File: config.mk
export PLATFORM = ihp-sg13g2
export DESIGN_NAME = ultrasonic_ranger
export DESIGN_NICKNAME = d
export VERILOG_FILES = /design/src/rtl/ultrasonic_ranger.sv
export SDC_FILE = /design/constraint.sdc
export NUM_CORES = 1
export LEC_CHECK = 0
export BUFFER_PORTS_ARGS = -buffer_cell sg13g2_buf_4
export CORE_ASPECT_RATIO = 1.25
export CORE_UTILIZATION = 50
export CTS_CLUSTER_DIAMETER = 50
export DETAILED_ROUTE_END_ITERATION = 7
export GPL_TIMING_DRIVEN = 0
export PLACE_DENSITY = 0.72
export SLEW_MARGIN = 20
export SYNTH_ARGS = -nofsm -noshare
export SYNTH_HDL_FRONTEND = slang
export SYNTH_SLANG_ARGS = --single-unit
File: constraint.sdc
create_clock -name ClockIn -period 1.3 [get_ports ClockIn]
set_input_delay 0.13 -clock ClockIn [delete_from_list [all_inputs] [get_ports ClockIn]]
set_output_delay 0.13 -clock ClockIn [all_outputs]
set_load 0.02 [all_outputs]
File: src/rtl/ultrasonic_ranger.sv
// HC-SR04-class ranger: issues a trigger, times the echo pulse against a 1 us tick
// strobe and reports whole centimetres, with saturation, echo timeout and holdoff.
module ultrasonic_ranger #(
    parameter int TRIG_TICKS      = 10,
    parameter int US_PER_CM       = 58,
    parameter int MAX_CM          = 400,
    parameter int ECHO_WAIT_TICKS = 30000,
    parameter int HOLDOFF_TICKS   = 60000,
    parameter int AUTO_START      = 1,
    parameter int DIST_W          = 9
) (
    input  logic              ClockIn,
    input  logic              Reset,
    input  logic              TickIn,
    input  logic              StartIn,
    input  logic              EchoIn,
    output logic              TriggerOut,
    output logic [DIST_W-1:0] DistanceOut,
    output logic              DistanceValid,
    output logic              OverRange,
    output logic              TimeoutOut,
    output logic              Busy
);

    localparam int CNT_MAX = (ECHO_WAIT_TICKS > HOLDOFF_TICKS) ? ECHO_WAIT_TICKS : HOLDOFF_TICKS;
    localparam int CNT_W   = $clog2(CNT_MAX) + 1;
    localparam int SUB_W   = (US_PER_CM > 2) ? $clog2(US_PER_CM) : 1;

    typedef enum logic [2:0] {
        IDLE,
        TRIG,
        WAIT_ECHO,
        MEASURE,
        DRAIN,
        HOLDOFF
    } state_t;

    state_t            state_q, state_d;
    logic [1:0]        tick_sync_q, echo_sync_q;
    logic              tick_prev_q, echo_prev_q;
    logic [CNT_W-1:0]  cnt_q, cnt_d;
    logic [SUB_W-1:0]  sub_q, sub_d;
    logic [DIST_W-1:0] cm_q, cm_d;
    logic [DIST_W-1:0] dist_q, dist_d;
    logic              over_q, over_d;
    logic              valid_q, valid_d;
    logic              timeout_q, timeout_d;
    logic              trig_q;
    logic              tick, echo_s, echo_rise, sat;

    // True on the tick that completes a window of 'limit' ticks.
    function automatic logic last_tick(input logic [CNT_W-1:0] cnt, input int limit);
        return cnt == CNT_W'(limit - 1);
    endfunction

    assign tick      = tick_sync_q[1] & ~tick_prev_q;
    assign echo_s    = echo_sync_q[1];
    assign echo_rise = echo_sync_q[1] & ~echo_prev_q;

    always_comb begin
        state_d   = state_q;
        cnt_d     = cnt_q;
        sub_d     = sub_q;
        cm_d      = cm_q;
        dist_d    = dist_q;
        over_d    = over_q;
        valid_d   = 1'b0;
        timeout_d = 1'b0;
        sat       = 1'b0;
        case (state_q)
            IDLE: begin
                if (AUTO_START != 0 || StartIn) begin
                    state_d = TRIG;
                    cnt_d   = '0;
                end
            end
            TRIG: begin
                // Leaving on tick TRIG_TICKS+1 guarantees TRIG_TICKS whole ticks high.
                if (tick) begin
                    if (last_tick(cnt_q, TRIG_TICKS + 1)) begin
                        state_d = WAIT_ECHO;
                        cnt_d   = '0;
                    end else begin
                        cnt_d = cnt_q + 1'b1;
                    end
                end
            end
            WAIT_ECHO: begin
                if (echo_rise) begin
                    state_d = MEASURE;
                    sub_d   = '0;
                    cm_d    = '0;
                    cnt_d   = '0;
                end else if (tick) begin
                    if (last_tick(cnt_q, ECHO_WAIT_TICKS)) begin
                        timeout_d = 1'b1;
                        state_d   = HOLDOFF;
                        cnt_d     = '0;
                    end else begin
                        cnt_d = cnt_q + 1'b1;
                    end
                end
            end
            MEASURE: begin
                // A tick coinciding with the echo fall is counted before the result is taken.
                if (tick) begin
                    if (sub_q == SUB_W'(US_PER_CM - 1)) begin
                        sub_d = '0;
                        if (cm_q == DIST_W'(MAX_CM)) sat = 1'b1;
                        else cm_d = cm_q + 1'b1;
                    end else begin
                        sub_d = sub_q + 1'b1;
                    end
                end
                if (sat) begin
                    dist_d  = DIST_W'(MAX_CM);
                    over_d  = 1'b1;
                    valid_d = 1'b1;
                    state_d = DRAIN;
                    cnt_d   = '0;
                end else if (!echo_s) begin
                    dist_d  = cm_d;
                    over_d  = 1'b0;
                    valid_d = 1'b1;
                    state_d = HOLDOFF;
                    cnt_d   = '0;
                end
            end
            DRAIN: begin
                if (!echo_s) begin
                    state_d = HOLDOFF;
                    cnt_d   = '0;
                end else if (tick) begin
                    if (last_tick(cnt_q, ECHO_WAIT_TICKS)) begin
                        timeout_d = 1'b1;
                        state_d   = HOLDOFF;
                        cnt_d     = '0;
                    end else begin
                        cnt_d = cnt_q + 1'b1;
                    end
                end
            end
            HOLDOFF: begin
                if (tick) begin
                    if (last_tick(cnt_q, HOLDOFF_TICKS)) begin
                        state_d = IDLE;
                        cnt_d   = '0;
                    end else begin
                        cnt_d = cnt_q + 1'b1;
                    end
                end
            end
            default: state_d = IDLE;
        endcase
    end

    always_ff @(posedge ClockIn or posedge Reset) begin
        if (Reset) begin
            state_q     <= IDLE;
            tick_sync_q <= '0;
            echo_sync_q <= '0;
            tick_prev_q <= 1'b0;
            echo_prev_q <= 1'b0;
            cnt_q       <= '0;
            sub_q       <= '0;
            cm_q        <= '0;
            dist_q      <= '0;
            over_q      <= 1'b0;
            valid_q     <= 1'b0;
            timeout_q   <= 1'b0;
            trig_q      <= 1'b0;
        end else begin
            state_q     <= state_d;
            tick_sync_q <= {tick_sync_q[0], TickIn};
            echo_sync_q <= {echo_sync_q[0], EchoIn};
            tick_prev_q <= tick_sync_q[1];
            echo_prev_q <= echo_sync_q[1];
            cnt_q       <= cnt_d;
            sub_q       <= sub_d;
            cm_q        <= cm_d;
            dist_q      <= dist_d;
            over_q      <= over_d;
            valid_q     <= valid_d;
            timeout_q   <= timeout_d;
            trig_q      <= (state_d == TRIG);
        end
    end

    assign TriggerOut    = trig_q;
    assign DistanceOut   = dist_q;
    assign DistanceValid = valid_q;
    assign OverRange     = over_q;
    assign TimeoutOut    = timeout_q;
    assign Busy          = (state_q != IDLE);

endmodule

==> run summary, run 1 <==
===============================================================================================
Part of the power in combinational logic .........................................        0.315
Effective utilization at floorplan ...............................................        0.517
Die boundary width ...............................................................       128 um
Number of max-fanout violations in the final report ..............................            0
Total GRT Usage ..................................................................       0.0803
Clock network fraction of design power ...........................................        0.125
Worst max-slew margin expressed relative to the limit ............................        0.895
Antenna violations before repair .................................................            0
Final Cycle Share ................................................................         1.06
Detailed-route wire length .......................................................     12400 um
Number of global-route vias before repair ........................................         2857
Tap cells ........................................................................            0
FF+latch area ....................................................................     2690 um2
Final Hold Vio Count .............................................................            0
IO Pins ..........................................................................           19
CP max FO ........................................................................            4
Largest net degree at the start of global routing ................................            9
Port Buf Inserts .................................................................           17
Post-route clock skew ............................................................   0.00417 ns
Top achievable clock speed .......................................................      727 MHz
TritonCTS Sinks ..................................................................           54
Number of fill cells in the layout ...............................................          480
Core Util, Final .................................................................        0.678
Violations in the final reports .................................................. negative setup slack
Number of rows in the core area ..................................................           30
Die outline height ...............................................................       152 um
Switching power ..................................................................      1330 uW
WP data arrival ..................................................................      1.48 ns
Mux cell area share after synthesis ..............................................      0.00332
DRC marker count from the first detailed-route iteration .........................          248
Source-to-sink clock delay at the later pin of the worst-skew pair ...............      0.23 ns
Die ar. ..........................................................................    19500 um2
Flop pwr share ...................................................................        0.560
Clock input transition at the sequential cells of the worst setup and hold paths .      0.05 ns
Number of max-capacitance violations reported ....................................            0
Synthesized-area fraction occupied by ao, oa, aoi and oai cells ..................        0.173
Total of flip-flops plus latches after synthesis .................................           54
Maximum level of the CTS H-tree ..................................................            3
Class of the tightest hold or removal check ......................................      reg2reg
Clock buffer depth ...............................................................            2
Last weighted congestion value of the routability-driven placer ..................        0.455
Synthesized area divided by synthesized cell count ...............................     15.7 um2
Wire length of the first global-routing pass .....................................     17900 um
Fin worst setup slack ............................................................   -0.0759 ns
Area fraction in and, or, nand and nor cells after synthesis .....................        0.271
Worst-margin pin slew ............................................................     0.264 ns
Wire length on Metal3 ............................................................      4770 um
Placeable core region ............................................................    10600 um2
Clock Root Buffer ................................................................        buf_4
Minimum clock period .............................................................      1.38 ns
Final setup violating endpoints ..................................................           33
Setup crit end kind ..............................................................    flip-flop
RSZ-0062 raised after global routing .............................................         true
TritonCTS Buffers ................................................................            9
Multi-input gate area ............................................................     2880 um2
Combinational family with the most area after synthesis .......................... simple AND/OR/NAND/NOR gates
CTS tree .........................................................................        built
1st-pass router iterations .......................................................            5
Post-synthesis sequential area ratio .............................................        0.485
Int Power ........................................................................      3560 uW
Switching part of the total power ................................................        0.271
Outcome .......................................................................... complete, but fails checks
Drt drc ..........................................................................            0
DR vias/cell .....................................................................         6.82
Final HPWL DP ....................................................................      7710 um
Grt total ovfl ...................................................................            0
IR drop worst, VDD ...............................................................      6.37 mV
Antenna Diode Count ..............................................................            0
Avg WL per Cell ..................................................................      25.7 um
Via count ........................................................................         3274
Net total in the final layout ....................................................          485
Post-route antenna net violation count ...........................................            0
Placement Setup Slack ............................................................    -0.539 ns
Final Slew Violations ............................................................            0
Syn_nets .........................................................................          352
Number of warnings reported in the yosys synthesis log ...........................            1
Cell Pwr Density .................................................................   683 nW/um2
Mapped Area ......................................................................     5460 um2
Leakage power total ..............................................................     0.267 uW
Kind of start point of the critical path .........................................    flip-flop
Metal4 wirelength from detailed routing ..........................................      1110 um
Area share of xor/xnor cells in the synthesized design ...........................       0.0319
Distinct cell type count of the synthesized netlist ..............................           36
Share of cells above drive strength 1 ............................................        0.279
Number of cells produced by synthesis ............................................          347
Crit Path Class ..................................................................      reg2reg
WL Metal2 ........................................................................      6420 um
Data required time at the worst endpoint .........................................      1.40 ns
Area added between synthesis and finish ..........................................        31.2%
===============================================================================================
==> power groups by stage <==
stage	registers, uW	clock network (uW)	logic [uW]
CTS	2720	631	1300
finish	2740	611	1540
global placement	2740	0	999
global route	2760	691	1660
detailed placement	2740	0	1050
floorplan	2750	0	656
==> final timing paths <==
check,from,end,slack [ns],depth (start not counted)
min reg2reg,echo_sync_q[0],echo_sync_q[1],0.20,0
max reg2reg,sub_q[2],cm_q[8],-0.08,7
min in group asynchronous,Reset,echo_prev_q,0.33,3
max,sub_q[2],cm_q[8],-0.08,7
min,echo_sync_q[0],echo_sync_q[1],0.20,0
max in group asynchronous,Reset,DistanceOut[4],0.41,5
==> routing by layer <==
layer   vias up  track usage  share of wire
Metal1     1556            -              -
Metal2     1507        0.208           0.52
Metal3      205        0.120           0.39
Metal4        6     0.000692          0.090
Metal5        -            0         0.0045
==> synthesized netlist by cell type (all sizes together) <==
cell / number / area, um2
dfrbpq: 54 / 2650
o21ai: 35 / 318
nor2: 29 / 214
a21oi: 27 / 250
nand2: 25 / 181
nand2b: 20 / 187
a21o: 17 / 216
nand3: 17 / 154
and2: 16 / 145
inv: 15 / 83.5
nor3: 14 / 127
nor4: 12 / 142
a22oi: 11 / 119
buf: 10 / 114
nand4: 9 / 98.0
nor2b: 7 / 67.1
xor2: 7 / 102
xnor2: 5 / 72.6
or2: 4 / 36.3
or4: 4 / 59.9
a221oi: 3 / 43.5
or3: 2 / 25.4
and3: 1 / 12.7
and4: 1 / 14.5
mux2: 1 / 18.1
nand3b: 1 / 12.7
==> cells by family after synthesis <==
family / after synthesis
xor+xnor: 12
buf+inv: 25
compound gates: 93
flops: 54
mux: 1
simple gates: 162
==> per-stage QoR <==
step	cell area (um2)	total power (uW)	std cells	setup TNS [ns]	hold WS (ns)
2_1_floorplan	5470	3410	347	-0.0242	0.162
3_3_place_gp	5710	3740	364	-26.88	0.185
3_5_place_dp	5850	3790	383	-13.59	0.189
4_1_cts	6650	4650	441	-0.465	0.202
5_1_grt	7160	5110	480	-4.54	0.206
6_report	7160	4890	480	-1.50	0.201
==> placed cells by master (no fill, tap or decap), types with 2 or more instances in the layout <==
cell type and n:
nor3_1 9, inv_1 16, a221oi_1 3, nor4_2 10
o21ai_1 35, nand3_1 17, a21oi_1 16, a21oi_2 11
nor2b_1 5, xor2_1 7, nand4_1 9, or2_1 4
xnor2_1 5, buf_2 20, nor3_2 5, buf_8 8
nand2_2 7, a22oi_1 11, nor4_1 2, buf_1 79
nor2_1 22, a21o_2 2, nand2_1 18, or3_1 2
and2_1 15, dlygate4sd3_1 2, buf_4 30, dfrbpq_2 23
dfrbpq_1 31, nand2b_2 4, nand2b_1 16, buf_16 2
or4_1 3, nor2_2 7, a21o_1 15, nor2b_2 2
==> area by class of cell <==
type	count	share of cell area
buffer	7	0.0137
sequential	54	0.375
clock inverter	2	0.00152
inverter	15	0.0117
clock buffer	9	0.0182
multi-input combinational	268	0.402
timing repair buffer	125	0.178
==> sequential cells by signal, indices dropped and copies added, names as in the netlist <==
name / count
echo_sync_q: 2
echo_prev_q: 1
DistanceOut: 9
tick_sync_q: 2
tick_prev_q: 1
cm_q: 9
TriggerOut: 1
state_q: 3
DistanceValid: 1
OverRange: 1
sub_q: 6
TimeoutOut: 1
cnt_q: 17
==> critical path, cell delays in order (launching register included) <==
cell and delay (ns):
dfrbpq_2 0.20, nand2b_2 0.12, buf_1 0.09, or4_2 0.28, nor3_2 0.16, nand3_1 0.18, nand3b_1 0.16, o21ai_1 0.06
==> timing repair <==
| action | in CTS | in global routing |
|---|---|---|
| setup buffers | 49 | 44 |
| pin swaps | 37 | 45 |
| gates cloned | 0 | 0 |
| endpoints found under the hold margin | 2 | 0 |
| gates resized for setup | 50 | 56 |
| hold buffers | 2 | 0 |
| endpoints found under the setup margin | 45 | 44 |
(Power assumes the default switching activity.)
==> inputs of run 2 (changes only) <==
--- a/config.mk
+++ b/config.mk
@@ -7,11 +7,11 @@
 export LEC_CHECK = 0
 export BUFFER_PORTS_ARGS = -buffer_cell sg13g2_buf_4
 export CORE_ASPECT_RATIO = 1.25
-export CORE_UTILIZATION = 50
+export CORE_UTILIZATION = 51
 export CTS_CLUSTER_DIAMETER = 50
 export DETAILED_ROUTE_END_ITERATION = 7
 export GPL_TIMING_DRIVEN = 0
-export PLACE_DENSITY = 0.72
+export PLACE_DENSITY = 0.73
 export SLEW_MARGIN = 20
 export SYNTH_ARGS = -nofsm -noshare
 export SYNTH_HDL_FRONTEND = slang
==> constraint.sdc (replaced) <==
create_clock -name ClockIn -period 1.26 [get_ports ClockIn]
set_input_delay 0.126 -clock ClockIn [delete_from_list [all_inputs] [get_ports ClockIn]]
set_output_delay 0.126 -clock ClockIn [all_outputs]
set_load 0.02 [all_outputs]
==> run 2 against run 1 <==
  * The run still ends with negative setup slack unresolved
  * Sequential power increased by 4%
  * Setup slack got worse by 0.069 ns
  * Sequential share of layout area decreased by 0.36 points
  * Clock power increased by 14%
  * Flip-flop and latch count unchanged
  * Utilization increased by 1.4 points
  * Clock skew increased by 0.0062 ns
  * First-iteration DRC count increased by 18%
  * Worst hold slack got worse by 0.0023 ns
  * Maximum frequency decreased by 2.1%
  * Critical endpoint is now cm_q[3]
  * Largest power group unchanged
==> run summary, run 2 (synthesized netlist as in run 1, its figures left out) <==
===============================================================================================
Outcome .......................................................................... complete, but fails checks
Violations in the final reports .................................................. negative setup slack
TritonCTS Sinks ..................................................................           54   unchanged
Kind of start point of the critical path .........................................    flip-flop
TritonCTS Buffers ................................................................            9   unchanged
Post-route antenna net violation count ...........................................            0   unchanged
Number of rows in the core area ..................................................           30   unchanged
Number of global-route vias before repair ........................................         2874   +0.60%
Number of max-capacitance violations reported ....................................            0   unchanged
Via count ........................................................................         3241   -1.0%
1st-pass router iterations .......................................................            4   -1
Wire length of the first global-routing pass .....................................     18100 um   +0.89%
Last weighted congestion value of the routability-driven placer ..................        0.454   about the same
IR drop worst, VDD ...............................................................      5.39 mV   -15%
Effective utilization at floorplan ...............................................        0.522   +0.00539
Antenna Diode Count ..............................................................            0   unchanged
RSZ-0062 raised after global routing .............................................         true
DRC marker count from the first detailed-route iteration .........................          292   +18%
Final HPWL DP ....................................................................      7590 um   -1.5%
Fin worst setup slack ............................................................    -0.145 ns   -0.0693 ns
Clock buffer depth ...............................................................            2   unchanged
Most common library cell in the layout ignoring fill and taps ....................        buf_1
Worst max-slew margin expressed relative to the limit ............................        0.888   -0.00622
Final Cycle Share ................................................................         1.12   +0.0569
FF+latch area ....................................................................     2690 um2   unchanged
Placement Setup Slack ............................................................    -0.583 ns   -0.0437 ns
Placeable core region ............................................................    10500 um2   -1.0%
Class of the tightest hold or removal check ......................................      reg2reg
Largest reg by FF count ..........................................................        cnt_q
Antenna violations before repair .................................................            0   unchanged
Worst Setup SP ...................................................................     sub_q[2]
Number of max-fanout violations in the final report ..............................            0   unchanged
Top achievable clock speed .......................................................      712 MHz   -2.1%
Post-route clock skew ............................................................    0.0103 ns   +0.00615 ns
Multi-input gate area ............................................................     2860 um2   -0.69%
Final setup violating endpoints ..................................................           35   +6.1%
Clock Root Buffer ................................................................        buf_4
CP max FO ........................................................................            5   +1
Die boundary width ...............................................................       128 um   -0.72%
Cell Pwr Density .................................................................   708 nW/um2   +3.7%
Clock input transition at the sequential cells of the worst setup and hold paths .      0.05 ns   about the same
Number of fill cells in the layout ...............................................          470   -2.1%
Largest net degree at the start of global routing ................................            9   unchanged
Port Buf Inserts .................................................................           17   unchanged
Minimum clock period .............................................................      1.41 ns   +0.0293 ns
Max FFs per register .............................................................           17   unchanged
Tap cells ........................................................................            0   unchanged
Final Slew Violations ............................................................            0   unchanged
Tot Pwr ..........................................................................      5120 uW   +4.7%
Grt total ovfl ...................................................................            0   unchanged
Area of all placed cells without fillers .........................................     7230 um2   +0.96%
Die outline height ...............................................................       151 um   -0.76%
Detailed-route wire length .......................................................     12600 um   +1.9%
Net total in the final layout ....................................................          469   -3.3%
Crit Path Class ..................................................................      reg2reg
DR vias/cell .....................................................................         6.91   +1.3%
Source-to-sink clock delay at the later pin of the worst-skew pair ...............      0.24 ns   about the same
Leakage power total ..............................................................     0.258 uW   -3.5%
Setup crit end kind ..............................................................    flip-flop
Final Hold Vio Count .............................................................            0   unchanged
Startpoint of the lowest-slack hold path ......................................... tick_sync_q[0]
Total GRT Usage ..................................................................       0.0838   +0.00347
IO Pins ..........................................................................           19   unchanged
Avg WL per Cell ..................................................................      26.9 um   +4.3%
Drt drc ..........................................................................            0   unchanged
Die ar. ..........................................................................    19200 um2   -1.5%
Maximum level of the CTS H-tree ..................................................            3   unchanged
Leading cell types in the layout, fill and taps excluded ......................... buf_1 (63), o21ai_1 (35), dfrbpq_1 (31), buf_4 (31), dfrbpq_2 (23)
WP data arrival ..................................................................      1.53 ns   +0.05 ns
Launch instance of the worst register-to-register path ...........................     sub_q[2]
Data required time at the worst endpoint .........................................      1.39 ns   about the same
Placement-stage cell area ........................................................     5870 um2   +0.25%
CTS tree .........................................................................        built
Share of cells above drive strength 1 ............................................        0.296   +0.0172
Worst-margin pin slew ............................................................     0.280 ns   +0.0156 ns
WHS ..............................................................................     0.198 ns   -0.00228 ns
Area added between synthesis and finish ..........................................        32.4%
===============================================================================================
-- run 2: final cells by class --
cell class	instances	area share
Multi-Input combinational cell	268	0.395
Sequential cell	54	0.372
Timing Repair Buffer	109	0.179
Clock buffer	14	0.0231
Buffer	7	0.0173
Inverter	15	0.0118
Clock inverter	2	0.00151
-- run 2: repair_timing --
item,4_1_cts,5_1_grt
setup buffers,43,33
pin swaps,33,41
endpoints found under the setup margin,45,44
gates resized for setup,63,56
endpoints found under the hold margin,2,0
hold buffers,2,0
-- run 2: final timing paths --
check	slack, ns	end	depth (start not counted)
worst max register to register	-0.15	cm_q[3]	8
min in group asynchronous	0.25	cnt_q[3]	3
worst max-delay path	-0.15	cm_q[3]	8
max in group asynchronous	0.65	TriggerOut	4
worst min register to register	0.20	tick_sync_q[1]	0
worst min-delay path	0.20	tick_sync_q[1]	0
-- run 2: metrics by stage --
stage	instances	TNS, ns	util
2_1_floorplan	347	-0.211	-
3_3_place_gp	364	-8.97	0.548
3_5_place_dp	383	-15.16	0.561
4_1_cts	440	-2.02	0.651
5_1_grt	469	-5.88	0.692
6_report	469	-3.08	0.692
-- run 2: power by group --
part | total (uW) | switching, uW | internal, uW
clock network | 698 | 384 | 313
logic | 1580 | 833 | 748
registers | 2840 | 170 | 2670
total | 5120 | 1390 | 3730
-- run 2: critical path, stage by stage, from the launching register on --
cell	delay, ns
dfrbpq_2	0.22
nand2b_1	0.12
buf_2	0.10
or4_2	0.28
nor2_2	0.08
buf_2	0.10
nand3_1	0.14
a21o_1	0.14
a21o_1	0.11
-- run 2: per-layer routing --
layer   global-route usage  share of wire  wire length (um)  vias up
Metal4              0.0127           0.13              1620        2
Metal1                   -              -                 -     1529
Metal3               0.102           0.34              4250      257
Metal5                   0         0.0022                28        -
Metal2               0.240           0.53              6700     1453
==> inputs of run 3 (changes only) <==
--- a/config.mk
+++ b/config.mk
@@ -12,6 +12,7 @@
 export DETAILED_ROUTE_END_ITERATION = 7
 export GPL_TIMING_DRIVEN = 0
 export PLACE_DENSITY = 0.73
+export REMOVE_ABC_BUFFERS = 1
 export SLEW_MARGIN = 20
 export SYNTH_ARGS = -nofsm -noshare
 export SYNTH_HDL_FRONTEND = slang
==> run 3 against run 2 <==
  * The run still ends with negative setup slack unresolved
  * Die area unchanged
  * Register-to-register slack better by 0.04 ns
  * Worst hold slack worse by 0.00076 ns
  * Clock skew down 0.0028 ns
  * Utilization down 2.5 points
  * Critical endpoint is now cnt_q[5]
  * Largest power group unchanged
==> run summary, run 3 (synthesized netlist as in run 1, its figures left out) <==
===============================================================================================
Die outline height ...............................................................       151 um   unchanged
Die boundary width ...............................................................       128 um   unchanged
Most common library cell in the layout ignoring fill and taps ....................        buf_1
Setup crit end kind ..............................................................    flip-flop
Effective utilization at floorplan ...............................................        0.522   unchanged
Reg-to-reg setup timing slack ....................................................     -0.11 ns   +0.04 ns
Crit path cell chain ............................................................. buf_8, nor2b_2, a22oi_1, buf_2, nor3_2, buf_1, nor4_2, buf_2, o21ai_1, a21o_1
Number of max-fanout violations in the final report ..............................            0   unchanged
Class of the tightest hold or removal check ......................................      reg2reg
Last weighted congestion value of the routability-driven placer ..................        0.458   +0.77%
CP max FO ........................................................................            5   unchanged
DRC marker count from the first detailed-route iteration .........................          253   -13%
Fin worst setup slack ............................................................    -0.107 ns   +0.0387 ns
Placeable core region ............................................................    10500 um2   unchanged
Via count ........................................................................         3087   -4.8%
Worst hold path cell count .......................................................            0   unchanged
Number of rows in the core area ..................................................           30   unchanged
Final Hold Vio Count .............................................................            0   unchanged
Core Util, Final .................................................................        0.667   -0.0247
Max FFs per register .............................................................           17   unchanged
Number of global-route vias before repair ........................................         2815   -2.1%
Worst-margin pin slew ............................................................     0.274 ns   -0.00510 ns
Outcome .......................................................................... complete, but fails checks
Leading cell types in the layout, fill and taps excluded ......................... buf_1 (70), o21ai_1 (35), dfrbpq_1 (33)
Violations in the final reports .................................................. negative setup slack
CP Buf/Inv Count .................................................................            4   +2
Post-route antenna net violation count ...........................................            0   unchanged
IO Pins ..........................................................................           19   unchanged
Peak per-stage delay on the critical path ........................................      0.20 ns   -0.08 ns
Min-Delay Endpoint ............................................................... tick_sync_q[1]
Antenna violations before repair .................................................            0   unchanged
Startpoint of the lowest-slack hold path ......................................... tick_sync_q[0]
WHS ..............................................................................     0.198 ns   -0.000762 ns
Drt drc ..........................................................................            0   unchanged
TritonCTS Sinks ..................................................................           54   unchanged
Worst flop-to-flop path endpoint .................................................     cnt_q[5]
Library cell appearing most often on the critical path ...........................        buf_2
1st-pass router iterations .......................................................            5   +1
Final total negative setup slack .................................................     -1.02 ns   +2.06 ns
Logic depth of the worst path, buffers included ..................................           10   +2
Clock Root Buffer ................................................................        buf_4
Grt total ovfl ...................................................................            0   unchanged
Net total in the final layout ....................................................          471   +0.43%
TritonCTS Buffers ................................................................            9   unchanged
Cell Pwr Density .................................................................   705 nW/um2   -0.43%
Post-route clock skew ............................................................   0.00749 ns   -0.00283 ns
Wire length of the first global-routing pass .....................................     18000 um   -0.40%
Kind of start point of the critical path .........................................    flip-flop
Final setup violating endpoints ..................................................           27   -23%
Crit Path Class ..................................................................      reg2reg
Detailed-route wire length .......................................................     11700 um   -7.3%
Data required time at the worst endpoint .........................................      1.38 ns   about the same
Tap cells ........................................................................            0   unchanged
Family with the most delay on the worst path ..................................... buffers and inverters
Worst max-slew margin expressed relative to the limit ............................        0.891   +0.00203
Clock buffer depth ...............................................................            2   unchanged
Largest reg by FF count ..........................................................        cnt_q
Share of cells above drive strength 1 ............................................        0.264   -0.0324
Slowest library cell on the worst path ...........................................     dfrbpq_2
Source-to-sink clock delay at the later pin of the worst-skew pair ...............      0.24 ns   about the same
Maximum level of the CTS H-tree ..................................................            3   unchanged
Die ar. ..........................................................................    19200 um2   unchanged
Top achievable clock speed .......................................................      732 MHz   +2.8%
Final Cycle Share ................................................................         1.08   -0.0307
Total GRT Usage ..................................................................       0.0827   -0.00113
Worst R2R Path Depth .............................................................           10   +2
Final Slew Violations ............................................................            0   unchanged
CTS tree .........................................................................        built
Port Buf Inserts .................................................................           17   unchanged
Cell count after placement .......................................................          376   -1.8%
Antenna Diode Count ..............................................................            0   unchanged
Minimum clock period .............................................................      1.37 ns   -0.0387 ns
Area added between synthesis and finish ..........................................        27.7%
DR vias/cell .....................................................................         6.62   -4.1%
Clock input transition at the sequential cells of the worst setup and hold paths .      0.05 ns   about the same
Number of max-capacitance violations reported ....................................            0   unchanged
Largest net degree at the start of global routing ................................            9   unchanged
IR drop worst, VDD ...............................................................      9.84 mV   +83%
RSZ-0062 raised after global routing .............................................         true
WP data arrival ..................................................................      1.49 ns   -0.04 ns
Launch instance of the worst register-to-register path ...........................   state_q[1]
Avg WL per Cell ..................................................................      25.1 um   -6.7%
Final standard cell count with taps included and fillers excluded ................          466   -0.64%
Final HPWL DP ....................................................................      7500 um   -1.2%
Leakage power total ..............................................................     0.267 uW   +3.3%
===============================================================================================
run 3: cell types whose count changed in the layout (fill, tap and decap cells not counted), sizes merged:
cell / change
buf: -3
run 3: where the power goes:
part	switching (uW)	total [uW]	internal, uW
sequential	172	2840	2670
clock	373	642	269
combinational	792	1430	639
total	1340	4920	3580
run 3: repair_timing:
action | 4_1_cts | 5_1_grt
hold buffers | 2 | 0
resized for setup | 50 | 47
cloned | 0 | 0
endpoints found under the hold margin | 2 | 0
pin swaps | 33 | 33
endpoints found under the setup margin | 46 | 40
setup buffers | 45 | 37
run 3: final cells by class:
cell class	instances	area, um2
inverters	15	85.3
repair buffers	118	1210
clock buffers	9	131
clock inverters	2	10.9
flip-flops and latches	54	2680
multi-input cells	268	2860
fillers	485	3480
run 3: how the worst max path moves through the flow:
stage	end	slack, ns	start
floorplan	cnt_q[6]	-0.21	tick_prev_q
global placement	cnt_q[6]	-0.55	tick_prev_q
detailed placement	cnt_q[6]	-0.66	tick_prev_q
CTS	cnt_q[16]	-0.06	tick_prev_q
global route	cnt_q[5]	-0.19	state_q[1]
finish	cnt_q[5]	-0.11	state_q[1]
run 3: metrics by stage:
| step | cell area (um2) | power (uW) | worst slack, ns |
|---|---|---|---|
| finish | 6970 | 4920 | -0.107 |
| floorplan | 5350 | 3470 | -0.214 |
| CTS | 6540 | 4710 | -0.0601 |
| global placement | 5590 | 3800 | -0.549 |
| global route | 6970 | 5150 | -0.190 |
| detailed placement | 5750 | 3870 | -0.663 |
run 3: worst reg2reg max path, stage delays in order, from the launching register on:
cell and delay (ns):
dfrbpq_2 0.20, buf_8 0.08, nor2b_2 0.09, a22oi_1 0.13, buf_2 0.13, nor3_2 0.04
buf_1 0.10, nor4_2 0.15, buf_2 0.15, o21ai_1 0.07, a21o_1 0.11
run 3: metal layers:
layer / wire length (um) / up-vias / global-route usage
Metal4: 1120 / 2 / 0.00474
Metal2: 6300 / 1380 / 0.234
Metal1: - / 1521 / -
Metal5: 1 / - / 0
Metal3: 4260 / 184 / 0.108
